File: src/rtl/unified_mem_arbiter.sv
// rtl/unified_mem_arbiter.sv - two-master (fetch/data) arbiter onto a single-ported unified memory
module unified_mem_arbiter #(
  parameter int STARVE_LIMIT = 4
) (
  input  logic        clk,
  input  logic        reset,
  // instruction side
  input  logic        imem_req_i,
  input  logic [31:0] imem_addr_i,
  output logic        imem_gnt_o,
  output logic        imem_rvalid_o,
  output logic [31:0] imem_rdata_o,
  // data side
  input  logic        dmem_req_i,
  input  logic [31:0] dmem_addr_i,
  input  logic        dmem_wr_i,
  input  logic [31:0] dmem_wr_data_i,
  input  logic [1:0]  dmem_byte_en_i,
  input  logic        dmem_zero_extnd_i,
  output logic        dmem_gnt_o,
  output logic        dmem_rvalid_o,
  output logic [31:0] dmem_rdata_o,
  // unified memory
  output logic        mem_req_o,
  input  logic        mem_ready_i,
  output logic [31:0] mem_addr_o,
  output logic        mem_wr_o,
  output logic [31:0] mem_wr_data_o,
  output logic [1:0]  mem_byte_en_o,
  output logic        mem_zero_extnd_o,
  input  logic [31:0] mem_rd_data_i
);

  // Counter is at least one bit wide so a zero limit still elaborates.
  localparam int              CW           = (STARVE_LIMIT < 1) ? 1 : $clog2(STARVE_LIMIT + 1);
  localparam logic [CW-1:0]   STARVE_MAX   = CW'(STARVE_LIMIT);
  localparam logic            OWNER_IMEM   = 1'b0;
  localparam logic            OWNER_DMEM   = 1'b1;
  // Fetches are always full-word, zero-extend is meaningless for them.
  localparam logic [1:0]      IMEM_BYTE_EN = 2'b10;

  logic [CW-1:0] starve_cnt_q, starve_cnt_d;
  logic          lock_valid_q, lock_valid_d;
  logic          lock_owner_q, lock_owner_d;
  logic          resp_valid_q, resp_valid_d;
  logic          resp_owner_q, resp_owner_d;

  logic          req_any;
  logic          lock_hold;
  logic          sel_owner;
  logic          xfer;

  // Owner selection: a live lock wins, then dmem priority unless imem is starved.
  always_comb begin
    req_any   = (imem_req_i | dmem_req_i) & ~reset;
    // A lock only holds while its owner is still asking; otherwise re-arbitrate.
    lock_hold = lock_valid_q & ((lock_owner_q == OWNER_DMEM) ? dmem_req_i : imem_req_i);
    if (lock_hold) begin
      sel_owner = lock_owner_q;
    end else if (imem_req_i & dmem_req_i) begin
      sel_owner = (starve_cnt_q == STARVE_MAX) ? OWNER_IMEM : OWNER_DMEM;
    end else if (dmem_req_i) begin
      sel_owner = OWNER_DMEM;
    end else begin
      sel_owner = OWNER_IMEM;
    end
    xfer = req_any & mem_ready_i;
  end

  // Memory-side payload mux; all-zero whenever nobody is requesting.
  always_comb begin
    mem_req_o        = req_any;
    mem_addr_o       = 32'h0;
    mem_wr_o         = 1'b0;
    mem_wr_data_o    = 32'h0;
    mem_byte_en_o    = 2'b00;
    mem_zero_extnd_o = 1'b0;
    if (req_any) begin
      if (sel_owner == OWNER_DMEM) begin
        mem_addr_o       = dmem_addr_i;
        mem_wr_o         = dmem_wr_i;
        mem_wr_data_o    = dmem_wr_data_i;
        mem_byte_en_o    = dmem_byte_en_i;
        mem_zero_extnd_o = dmem_zero_extnd_i;
      end else begin
        mem_addr_o       = imem_addr_i;
        mem_byte_en_o    = IMEM_BYTE_EN;
      end
    end
  end

  // Requester-side grants and read responses; reset forces everything quiet.
  always_comb begin
    imem_gnt_o    = xfer & (sel_owner == OWNER_IMEM);
    dmem_gnt_o    = xfer & (sel_owner == OWNER_DMEM);
    imem_rvalid_o = resp_valid_q & (resp_owner_q == OWNER_IMEM) & ~reset;
    dmem_rvalid_o = resp_valid_q & (resp_owner_q == OWNER_DMEM) & ~reset;
    imem_rdata_o  = imem_rvalid_o ? mem_rd_data_i : 32'h0;
    dmem_rdata_o  = dmem_rvalid_o ? mem_rd_data_i : 32'h0;
  end

  // Next-state for starvation counter, lock and pending read response.
  always_comb begin
    starve_cnt_d = starve_cnt_q;
    if (!imem_req_i || (xfer && sel_owner == OWNER_IMEM)) begin
      starve_cnt_d = '0;
    end else if (xfer && sel_owner == OWNER_DMEM && starve_cnt_q != STARVE_MAX) begin
      starve_cnt_d = starve_cnt_q + CW'(1);
    end

    // Stalled request pins the owner so its payload is not swapped mid-handshake.
    lock_valid_d = req_any & ~mem_ready_i;
    lock_owner_d = sel_owner;

    resp_valid_d = xfer & ~mem_wr_o;
    resp_owner_d = sel_owner;
  end

  // State registers.
  always_ff @(posedge clk) begin
    if (reset) begin
      starve_cnt_q <= '0;
      lock_valid_q <= 1'b0;
      lock_owner_q <= OWNER_IMEM;
      resp_valid_q <= 1'b0;
      resp_owner_q <= OWNER_IMEM;
    end else begin
      starve_cnt_q <= starve_cnt_d;
      lock_valid_q <= lock_valid_d;
      lock_owner_q <= lock_owner_d;
      resp_valid_q <= resp_valid_d;
      resp_owner_q <= resp_owner_d;
    end
  end

endmodule

File: config.mk
export PLATFORM = ihp-sg13g2
export DESIGN_NAME = unified_mem_arbiter
export DESIGN_NICKNAME = d
export VERILOG_FILES = /design/src/rtl/unified_mem_arbiter.sv
export SDC_FILE = /design/constraint.sdc
export NUM_CORES = 1
export LEC_CHECK = 0
export ABC_AREA = 1
export BUFFER_PORTS_ARGS = -buffer_cell sg13g2_buf_2
export CAP_MARGIN = 20
export CELL_PAD_IN_SITES_DETAIL_PLACEMENT = 0
export CELL_PAD_IN_SITES_GLOBAL_PLACEMENT = 1
export CORE_MARGIN = 24
export CORE_UTILIZATION = 17
export CTS_CLUSTER_SIZE = 5
export DETAILED_ROUTE_END_ITERATION = 10
export PLACE_DENSITY = 0.82
export SETUP_SLACK_MARGIN = 0.15
export SYNTH_ARGS = -nofsm -noshare
export SYNTH_HDL_FRONTEND = slang
export SYNTH_SLANG_ARGS = --single-unit
File: constraint.sdc
create_clock -name clk -period 1.05 [get_ports clk]
set_clock_uncertainty 0.15 [all_clocks]
set_input_delay 0 -clock clk [delete_from_list [all_inputs] [get_ports clk]]
set_output_delay 0 -clock clk [all_outputs]
set_load 0.1 [all_outputs]
==> flow_metrics.env, run 1 <==
export IMPL_outcome="complete, but fails checks"
export IMPL_failing_checks="negative setup slack"
export IMPL_cts_made_buffers=3
export IMPL_busiest_layer="Metal2"
export IMPL_die_w_um=176
export IMPL_rows=33
export IMPL_fillCellCount=576
export IMPL_rsz0062_at_grt="true"
export IMPL_cp_start_kind="flop"
export IMPL_grt_pass1_vias=3410
export IMPL_design_final_nets=798
export IMPL_wl_metal2_mm=12.2
export IMPL_synth_comb_area_leader="simple AND/OR/NAND/NOR gates"
export IMPL_wirelength_mm=23.5
export IMPL_ys_warn_count=1
export IMPL_ant_nets=0
export IMPL_final_cell_area_mm2=0.0118
export IMPL_maxCapViolations=0
export IMPL_synthesis_area_per_instance_um2=9.15
export IMPL_synth_compound_gate_area_share=0.234
export IMPL_grtUsagemetal3=0.156
export IMPL_relSlewSlack=0.932
export IMPL_synthDominantCellAreaShare=0.185
export IMPL_setup_reg_to_reg_worst_slack_ps=-210
export IMPL_fraction_of_layout_cells_with_a_size_suffix_above_1=0.744
export IMPL_power_density_mw_per_mm2=218
export IMPL_netlist_top_cell_by_area="sg13g2_nor2_1"
export IMPL_critPathMaxFanout=7
export IMPL_globalRouteOverflowTotal=0
export IMPL_post_route_period_util=1.30
export IMPL_yosys_top_cells_area="sg13g2_nor2_1, sg13g2_and3_1, sg13g2_inv_1"
export IMPL_drv_slew=0
export IMPL_yosys_cell_count_top_type="sg13g2_inv_1"
export IMPL_post_synth_mux_area_share=0
export IMPL_leakage_power_figure_nw=519
export IMPL_power_frac_comb=0.809
export IMPL_cp_startpoint="starve_cnt_q[0]$_SDFFE_PP0P_"
export IMPL_p_switching_w=0.00112
export IMPL_detail_route_wl_per_cell_um=35.7
export IMPL_timing_worst_slew_pin_value_ps=170
export IMPL_worst_setup_hold_path_clk_slew_ps=30
export IMPL_worstSetupEndpointType="output pin"
export IMPL_drt_pass1_iter_count=4
export IMPL_layout_setup_ws_ps=-318
export IMPL_clk_path_buf_depth=2
export IMPL_max_vdd_ir_drop_mv=2.90
export IMPL_metal4_length_um=368
export IMPL_clock_net_sink_count=6
export IMPL_netlist_instances=305
export IMPL_antennaDiodeCount=0
export IMPL_num_vias=3303
export IMPL_power_internal_w=0.00145
export IMPL_core_mm2=0.0159
export IMPL_fin_cells=659
export IMPL_timing_final_hold_violations=0
export IMPL_detailedRoute_firstIterationViolations=207
export IMPL_place_area_mm2=0.0102
export IMPL_fraction_of_power_consumed_by_sequential_logic=0.125
export IMPL_clockPowerShare=0.066
export IMPL_yosys_most_used_dff="sg13g2_dfrbpq_1"
export IMPL_tritoncts="done"
export IMPL_timing_hold_worst_class="in -> reg"
export IMPL_ctsHtreeMaxLevel=1
export IMPL_fp_dieArea_mm2=0.0310
export IMPL_areaGrowthSynthToFinish_pct=321
export IMPL_grt_max_degree=9
export IMPL_wl_metal3_mm=10.9
export IMPL_grt_antenna_before_repair=0
export IMPL_synth_area_mm2=0.00279
export IMPL_route_detailed_vias_per_inst=5.01
export IMPL_timing_critical_path_arrival_ps=1220
export IMPL_yosys_cell_types_count=17
export IMPL_yosys_top_cells_count="sg13g2_inv_1, sg13g2_nor2_1, sg13g2_a21oi_1"
export IMPL_post_synth_and_or_nand_nor_area_fraction=0.389
export IMPL_critPathRequiredTime_ps=900
export IMPL_finalCriticalPeriod_ps=1370
export IMPL_final_gp_congestion=0.666
export IMPL_die_y_um=176
export IMPL_root_buffer="sg13g2_buf_4"
export IMPL_pins_over_their_fanout_limit=0
export IMPL_sw_frac_of_total=0.437
export IMPL_place_port_buffers=273
export IMPL_global_route_wire_length_before_repair_mm=31.6
export IMPL_nWellTaps=0
export IMPL_layout_core_utilization=0.738
export IMPL_fin_worst_hold_slack_ps=53.1
export IMPL_preCtsSetupSlack_ps=-140
export IMPL_min_delay_start="reset"
export IMPL_path_class="reg -> out"
export IMPL_setup_viol=131
export IMPL_maxClockFrequency_mhz=731
export IMPL_io_pins=274
export IMPL_hpwlAfterDp_mm=18.7
export IMPL_synth_xor_area_share=0
export IMPL_drcViolationCount=0
export IMPL_clock_latency_ps=160
export IMPL_numPlacedInstances=616
export IMPL_synth_sequential_area_ratio=0.105
export IMPL_start_util=0.175
export IMPL_grt_util_all_layers=0.0963
export IMPL_regToRegStartpoint="starve_cnt_q[0]$_SDFFE_PP0P_"
export IMPL_yosys_register_bits=6
export IMPL_routing_usage_on_metal2=0.236
export IMPL_grt_use_metal4=0.00175
## layout make-up
class	count	area, µm²	share of cell area
Clock buffer	3	43.5	0.00370
Sequential cell	6	299	0.0255
Timing Repair Buffer	371	8680	0.738
Tie cell	6	43.5	0.00370
Inverter	80	461	0.0392
Multi-Input combinational cell	193	2230	0.190
## worst paths after layout
| check | end | depth (start not counted) |
|---|---|---|
| setup / recovery | mem_byte_en_o[0] | 9 |
| hold / removal | lock_valid_q$_SDFF_PP0_ | 5 |
| setup reg to reg | starve_cnt_q[1]$_SDFFE_PP0P_ | 10 |
| hold reg to reg | starve_cnt_q[2]$_SDFFE_PP0P_ | 3 |
## power groups by stage
stage / clock [W] / sequential [W] / combinational (W)
2_1_floorplan: 0 / 0.000323 / 0.000874
3_3_place_gp: 0 / 0.000323 / 0.00181
3_5_place_dp: 0 / 0.000323 / 0.00184
4_1_cts: 0.000170 / 0.000321 / 0.00200
5_1_grt: 0.000183 / 0.000321 / 0.00214
6_report: 0.000169 / 0.000321 / 0.00208
## placed cells by master, fill, tap and decap left out
cell type             instances
sg13g2_buf_8                 47
sg13g2_nand4_1                2
sg13g2_dfrbpq_1               3
sg13g2_dlygate4sd3_1          5
sg13g2_inv_4                  4
sg13g2_buf_2                147
sg13g2_dfrbpq_2               3
sg13g2_nand2_2                7
sg13g2_tiehi                  6
sg13g2_nand2_1                3
sg13g2_o21ai_1               33
sg13g2_nor2_2                70
sg13g2_a21oi_2               39
sg13g2_nor2_1                 2
sg13g2_and2_1                 1
sg13g2_buf_16               128
sg13g2_nor2b_2                1
sg13g2_and3_2                35
sg13g2_inv_1                 74
sg13g2_buf_1                 40
sg13g2_inv_2                  2
sg13g2_buf_4                  7
## per-stage QoR
stage	total power, W	setup TNS, ps
after floorplan	0.00120	-26550
after global placement	0.00213	-5940
after global routing	0.00264	-31900
after CTS	0.00249	-20920
after detailed placement	0.00216	-6880
final	0.00257	-23930
## flip-flops by register name, indices dropped and copies added, names as in the netlist
| name | count |
|---|---|
| resp_owner_q | 1 |
| lock_valid_q | 1 |
| resp_valid_q | 1 |
| starve_cnt_q | 3 |
## critical path, cell delays in order, from the launching register on
cell	delay, ps
sg13g2_dfrbpq_2	190
sg13g2_nor2_2	40
sg13g2_nand2_2	40
sg13g2_nand2_2	60
sg13g2_a21oi_2	160
sg13g2_buf_8	150
sg13g2_buf_16	90
sg13g2_buf_1	70
sg13g2_and3_2	160
sg13g2_buf_16	100
## what timing repair did
| item | in CTS | in global routing |
|---|---|---|
| pin swaps | 16 | 21 |
| resized for setup | 115 | 27 |
| setup endpoints to repair | 141 | 141 |
| hold endpoints to repair | 6 | 0 |
| hold buffers | 5 | 0 |
| setup buffers | 23 | 12 |
## cell families after synthesis
group,Yosys count
other,1
and+or+nand+nor,121
DFF,6
buffers and inverters,105
AOI/OAI and AO/OA,72
## layer usage
| metal | part of all wire | vias up |
|---|---|---|
| Metal2 | 0.52 | 1591 |
| Metal3 | 0.46 | 73 |
| Metal4 | 0.016 | 0 |
| Metal1 | - | 1639 |
| Metal5 | 0 | - |
Note: power is estimated with default switching activity, not from simulation.
==> run 2, diff against run 1 <==
- CORE_UTILIZATION: 17 -> 18
- PLACE_DENSITY: 0.82 -> 0.83
- clock period: 1.05 -> 1.35 ns (I/O delays scaled with it)
==> flow_metrics.env, run 2 (synthesis results as in run 1) <==
export IMPL_detailedRoute_firstIterationViolations=172
export IMPL_drv_slew=0
export IMPL_core_mm2=0.0150
export IMPL_globalRouteOverflowTotal=0
export IMPL_max_vdd_ir_drop_mv=5.48
export IMPL_worstSetupEndpointType="output pin"
export IMPL_worst_setup_hold_path_clk_slew_ps=30
export IMPL_grt_util_all_layers=0.0865
export IMPL_register_area_um2=301
export IMPL_numPlacedInstances=609
export IMPL_pins_over_their_fanout_limit=0
export IMPL_clk_path_buf_depth=2
export IMPL_drt_pass1_iter_count=4
export IMPL_hpwlAfterDp_mm=17.5
export IMPL_fp_dieArea_mm2=0.0298
export IMPL_wl_metal2_mm=11.1
export IMPL_leakage_power_figure_nw=490
export IMPL_start_util=0.186
export IMPL_timing_critical_path_arrival_ps=1210
export IMPL_critPathRequiredTime_ps=1200
export IMPL_antennaDiodeCount=0
export IMPL_min_delay_start="imem_req_i"
export IMPL_timing_critical_path_mode_cell="sg13g2_buf_16"
export IMPL_mostFrequentLayoutCells="sg13g2_buf_2, sg13g2_buf_16, sg13g2_inv_1"
export IMPL_detail_route_wl_per_cell_um=32.2
export IMPL_power_density_mw_per_mm2=181
export IMPL_multi_input_combinational_cell_area_mm2=0.00221
export IMPL_global_route_wire_length_before_repair_mm=27.8
export IMPL_fin_worst_hold_slack_ps=46.1
export IMPL_drcViolationCount=0
export IMPL_die_y_um=173
export IMPL_rsz0062_at_grt="true"
export IMPL_io_pins=274
export IMPL_tritoncts="done"
export IMPL_largest_reg_flops=3
export IMPL_final_cell_area_mm2=0.0106
export IMPL_critical_path_cell_chain="inv_1, nand2_2, a21oi_2, buf_8, buf_16, buf_16, o21ai_1, a21oi_2, buf_16"
export IMPL_place_area_mm2=0.00905
export IMPL_ctsHtreeMaxLevel=1
export IMPL_outcome="complete, but fails checks"
export IMPL_root_buffer="sg13g2_buf_4"
export IMPL_clock_net_sink_count=6
export IMPL_cp_start_kind="flop"
export IMPL_metal4_length_um=288
export IMPL_timing_final_hold_violations=0
export IMPL_design_final_nets=779
export IMPL_maxClockFrequency_mhz=737
export IMPL_wirelength_mm=20.7
export IMPL_timing_hold_worst_class="in -> reg"
export IMPL_grt_antenna_before_repair=0
export IMPL_post_route_period_util=1.01
export IMPL_maxCapViolations=0
export IMPL_preCtsSetupSlack_ps=-107
export IMPL_fillCellCount=622
export IMPL_fraction_of_layout_cells_with_a_size_suffix_above_1=0.744
export IMPL_relSlewSlack=0.910
export IMPL_cp_startpoint="lock_valid_q$_SDFF_PP0_"
export IMPL_regToRegStartpoint="lock_valid_q$_SDFF_PP0_"
export IMPL_areaGrowthSynthToFinish_pct=281
export IMPL_grt_pass1_vias=3213
export IMPL_nWellTaps=0
export IMPL_critical_path_s_slowest_cell="sg13g2_dfrbpq_1"
export IMPL_setup_viol=3
export IMPL_final_gp_congestion=0.621
export IMPL_rows=32
export IMPL_failing_checks="negative setup slack"
export IMPL_largest_register_by_flop_count="starve_cnt_q"
export IMPL_timing_worst_slew_pin_value_ps=227
export IMPL_clock_latency_ps=160
export IMPL_layout_setup_ws_ps=-7.66
export IMPL_grt_max_degree=9
export IMPL_fin_cells=641
export IMPL_layout_cells_most_common="sg13g2_buf_2"
export IMPL_ant_nets=0
export IMPL_worst_path_largest_cell_delay_ps=200
export IMPL_cts_made_buffers=3
export IMPL_critPathMaxFanout=7
export IMPL_finalCriticalPeriod_ps=1360
export IMPL_layout_core_utilization=0.707
export IMPL_route_detailed_vias_per_inst=4.85
export IMPL_place_port_buffers=273
export IMPL_die_w_um=173
export IMPL_num_vias=3110
export IMPL_path_class="reg -> out"
export IMPL_wl_metal3_mm=9.23
-- run 2: cell types whose count changed in the layout (fill, tap and decap cells not counted), moves of 2 or more --
cell	previous run	this run
sg13g2_buf_1	40	24
sg13g2_a21oi_2	39	37
sg13g2_buf_4	7	36
sg13g2_buf_2	147	156
sg13g2_buf_8	47	32
sg13g2_and3_2	35	28
sg13g2_and3_1	0	7
sg13g2_a21oi_1	0	2
sg13g2_buf_16	128	103
-- run 2: critical path, delay by kind of cell (launching register included) --
kind                   cells  cell delay, ps
AOI/OAI and AO/OA          3             340
buffers and inverters      5             450
and+or+nand+nor            1              60
DFF                        1             200
-- run 2: power by group --
part | internal [W] | switching (W)
sequential | 0.000247 | 0.00000250
combinational | 0.000749 | 0.000794
clock | 0.0000892 | 0.0000447
-- run 2: timing repair --
action | CTS | global route
setup buffers | 19 | 4
hold buffers | 5 | 0
pin swaps | 31 | 29
setup endpoints to repair | 99 | 121
gates resized for setup | 154 | 39
hold endpoints to repair | 6 | 0
-- run 2: metal layers --
| layer | share of wire | track usage | up-vias |
|---|---|---|---|
| Metal1 | - | - | 1608 |
| Metal2 | 0.54 | 0.218 | 1446 |
| Metal3 | 0.45 | 0.136 | 56 |
| Metal4 | 0.014 | 0.000919 | 0 |
| Metal5 | 0 | 0 | - |
-- run 2: final cells by class --
cell class / instances / area share
repair buffers: 352 / 0.712
multi-input cells: 193 / 0.208
inverters: 80 / 0.0428
flip-flops and latches: 6 / 0.0283
clock buffers: 4 / 0.00478
tie cells: 6 / 0.00410
-- run 2: path summary, 6_finish.rpt --
check,depth (start not counted),slack [ps],endpoint
worst max-delay path,9,-8,mem_addr_o[30]
worst min-delay path,6,50,starve_cnt_q[1]$_SDFFE_PP0P_
worst max register to register,11,10,starve_cnt_q[0]$_SDFFE_PP0P_
worst min register to register,2,210,starve_cnt_q[2]$_SDFFE_PP0P_
-- run 2: metrics by stage --
step,power (W),setup TNS (ps)
finish,0.00193,-18.9
global route,0.00200,-3630
CTS,0.00186,-39.3
detailed placement,0.00155,-987
global placement,0.00153,0
floorplan,0.000912,-1880
==> run 3, diff against run 2 <==
- PLACE_DENSITY: 0.83 -> 0.78
==> flow_metrics.env, run 3 (synthesis results as in run 1) <==
export IMPL_outcome="complete, but fails checks"
export IMPL_failing_checks="negative setup slack"
export IMPL_setup_tns_ps=-267
export IMPL_design_final_nets=786
export IMPL_start_util=0.186
export IMPL_final_gp_congestion=0.617
export IMPL_fp_dieArea_mm2=0.0298
export IMPL_root_buffer="sg13g2_buf_4"
export IMPL_maxClockFrequency_mhz=696
export IMPL_critPathMaxFanout=2
export IMPL_route_detailed_vias_per_inst=4.80
export IMPL_io_pins=274
export IMPL_die_w_um=173
export IMPL_fraction_of_layout_cells_with_a_size_suffix_above_1=0.711
export IMPL_path_class="reg -> reg"
export IMPL_metal4_length_um=288
export IMPL_wirelength_mm=20.2
export IMPL_layout_cells_most_common="sg13g2_buf_2"
export IMPL_mostFrequentLayoutCells="sg13g2_buf_2, sg13g2_buf_16, sg13g2_inv_1"
export IMPL_pins_over_their_fanout_limit=0
export IMPL_maxCapViolations=0
export IMPL_cts_made_buffers=3
export IMPL_max_vdd_ir_drop_mv=2.52
export IMPL_power_density_mw_per_mm2=180
export IMPL_ant_nets=0
export IMPL_cp_start_kind="flop"
export IMPL_tritoncts="done"
export IMPL_rsz0062_at_grt="true"
export IMPL_num_vias=3108
export IMPL_drcViolationCount=0
export IMPL_ctsHtreeMaxLevel=1
export IMPL_layout_core_utilization=0.717
export IMPL_setup_viol=11
export IMPL_finalCriticalPeriod_ps=1440
export IMPL_wl_metal2_mm=10.4
export IMPL_layout_setup_ws_ps=-86.0
export IMPL_leakage_power_figure_nw=481
export IMPL_clock_latency_ps=160
export IMPL_die_y_um=173
export IMPL_relSlewSlack=0.911
export IMPL_areaGrowthSynthToFinish_pct=287
export IMPL_grt_pass1_vias=3153
export IMPL_grt_antenna_before_repair=0
export IMPL_grt_util_all_layers=0.0819
export IMPL_worst_setup_hold_path_clk_slew_ps=30
export IMPL_p_total_w=0.00194
export IMPL_rows=32
export IMPL_hpwlAfterDp_mm=16.9
export IMPL_nWellTaps=0
export IMPL_clk_path_buf_depth=2
export IMPL_timing_worst_slew_pin_value_ps=224
export IMPL_worstSetupEndpointType="flop"
export IMPL_clock_net_sink_count=6
export IMPL_detail_route_wl_per_cell_um=31.2
export IMPL_antennaDiodeCount=0
export IMPL_core_mm2=0.0150
export IMPL_largest_reg_flops=3
export IMPL_wl_metal3_mm=9.48
export IMPL_timing_final_hold_violations=0
export IMPL_drt_pass1_iter_count=4
export IMPL_grt_max_degree=9
export IMPL_largest_register_by_flop_count="starve_cnt_q"
export IMPL_global_route_wire_length_before_repair_mm=26.1
export IMPL_post_route_period_util=1.06
export IMPL_detailedRoute_firstIterationViolations=130
export IMPL_drv_slew=0
export IMPL_timing_critical_path_arrival_ps=1330
export IMPL_critPathRequiredTime_ps=1250
export IMPL_globalRouteOverflowTotal=0
export IMPL_timing_hold_worst_class="in -> reg"
export IMPL_place_port_buffers=273
==> run 3: cell types whose count changed in the layout (fill, tap and decap cells not counted), sizes merged <==
cell / previous run / this run
buf: 351 / 357
==> run 3: final cells by class <==
type / count / area, µm²
Clock buffer: 3 / 43.5
Fill cell: 620 / 4250
Inverter: 80 / 455
Multi-Input combinational cell: 193 / 2220
Sequential cell: 6 / 299
Tie cell: 6 / 43.5
Timing Repair Buffer: 359 / 7730
==> run 3: worst max-delay path, stage by stage, from the launching register on <==
cell and delay, ps:
sg13g2_dfrbpq_2 190, sg13g2_nor2_2 70, sg13g2_nand2_2 70, sg13g2_buf_1 80
sg13g2_buf_1 60, sg13g2_buf_1 60, sg13g2_buf_1 60, sg13g2_buf_1 60
sg13g2_buf_1 70, sg13g2_buf_1 60, sg13g2_buf_1 60, sg13g2_buf_1 70
sg13g2_buf_1 70, sg13g2_buf_2 80, sg13g2_a21oi_2 60, sg13g2_nor2_2 40
==> run 3: through the flow <==
step	instances	worst slack [ps]	hold WS [ps]	area, µm²
3_3_place_gp	602	84.2	-19.9	8760
6_report	647	-86.0	40.2	10800
5_1_grt	647	-168	54.2	10800
4_1_cts	633	2.37	22.0	9740
2_1_floorplan	310	-94.1	-94.1	3290
3_5_place_dp	603	-77.2	-13.6	8770
==> run 3: layer usage <==
layer,global-route usage,vias up,part of all wire
Metal5,0,-,0
Metal4,0.00199,0,0.014
Metal3,0.142,58,0.47
Metal2,0.189,1432,0.52
Metal1,-,1618,-
==> run 3: power by group <==
| group | internal, W | total (W) | switching [W] |
|---|---|---|---|
| Sequential | 0.000247 | 0.000250 | 0.00000232 |
| Combinational | 0.000770 | 0.00157 | 0.000796 |
| Clock | 0.0000810 | 0.000128 | 0.0000473 |
| Total | 0.00110 | 0.00194 | 0.000846 |
==> run 3: final timing paths <==
| check | startpoint | end | slack, ps | cells past startpoint |
|---|---|---|---|---|
| hold reg to reg | starve_cnt_q[2]$_SDFFE_PP0P_ | starve_cnt_q[2]$_SDFFE_PP0P_ | 210 | 2 |
| setup / recovery | starve_cnt_q[0]$_SDFFE_PP0P_ | starve_cnt_q[0]$_SDFFE_PP0P_ | -90 | 15 |
| hold / removal | imem_req_i | starve_cnt_q[2]$_SDFFE_PP0P_ | 40 | 6 |
| setup reg to reg | starve_cnt_q[0]$_SDFFE_PP0P_ | starve_cnt_q[0]$_SDFFE_PP0P_ | -90 | 15 |
==> run 3: repair_timing <==
| action | in CTS | in global routing |
|---|---|---|
| hold buffers | 5 | 0 |
| gates cloned | 0 | 0 |
| gates resized for setup | 114 | 87 |
| setup endpoints to repair | 100 | 119 |
| pin swaps | 15 | 28 |
| hold endpoints to repair | 6 | 0 |
| setup buffers | 22 | 14 |
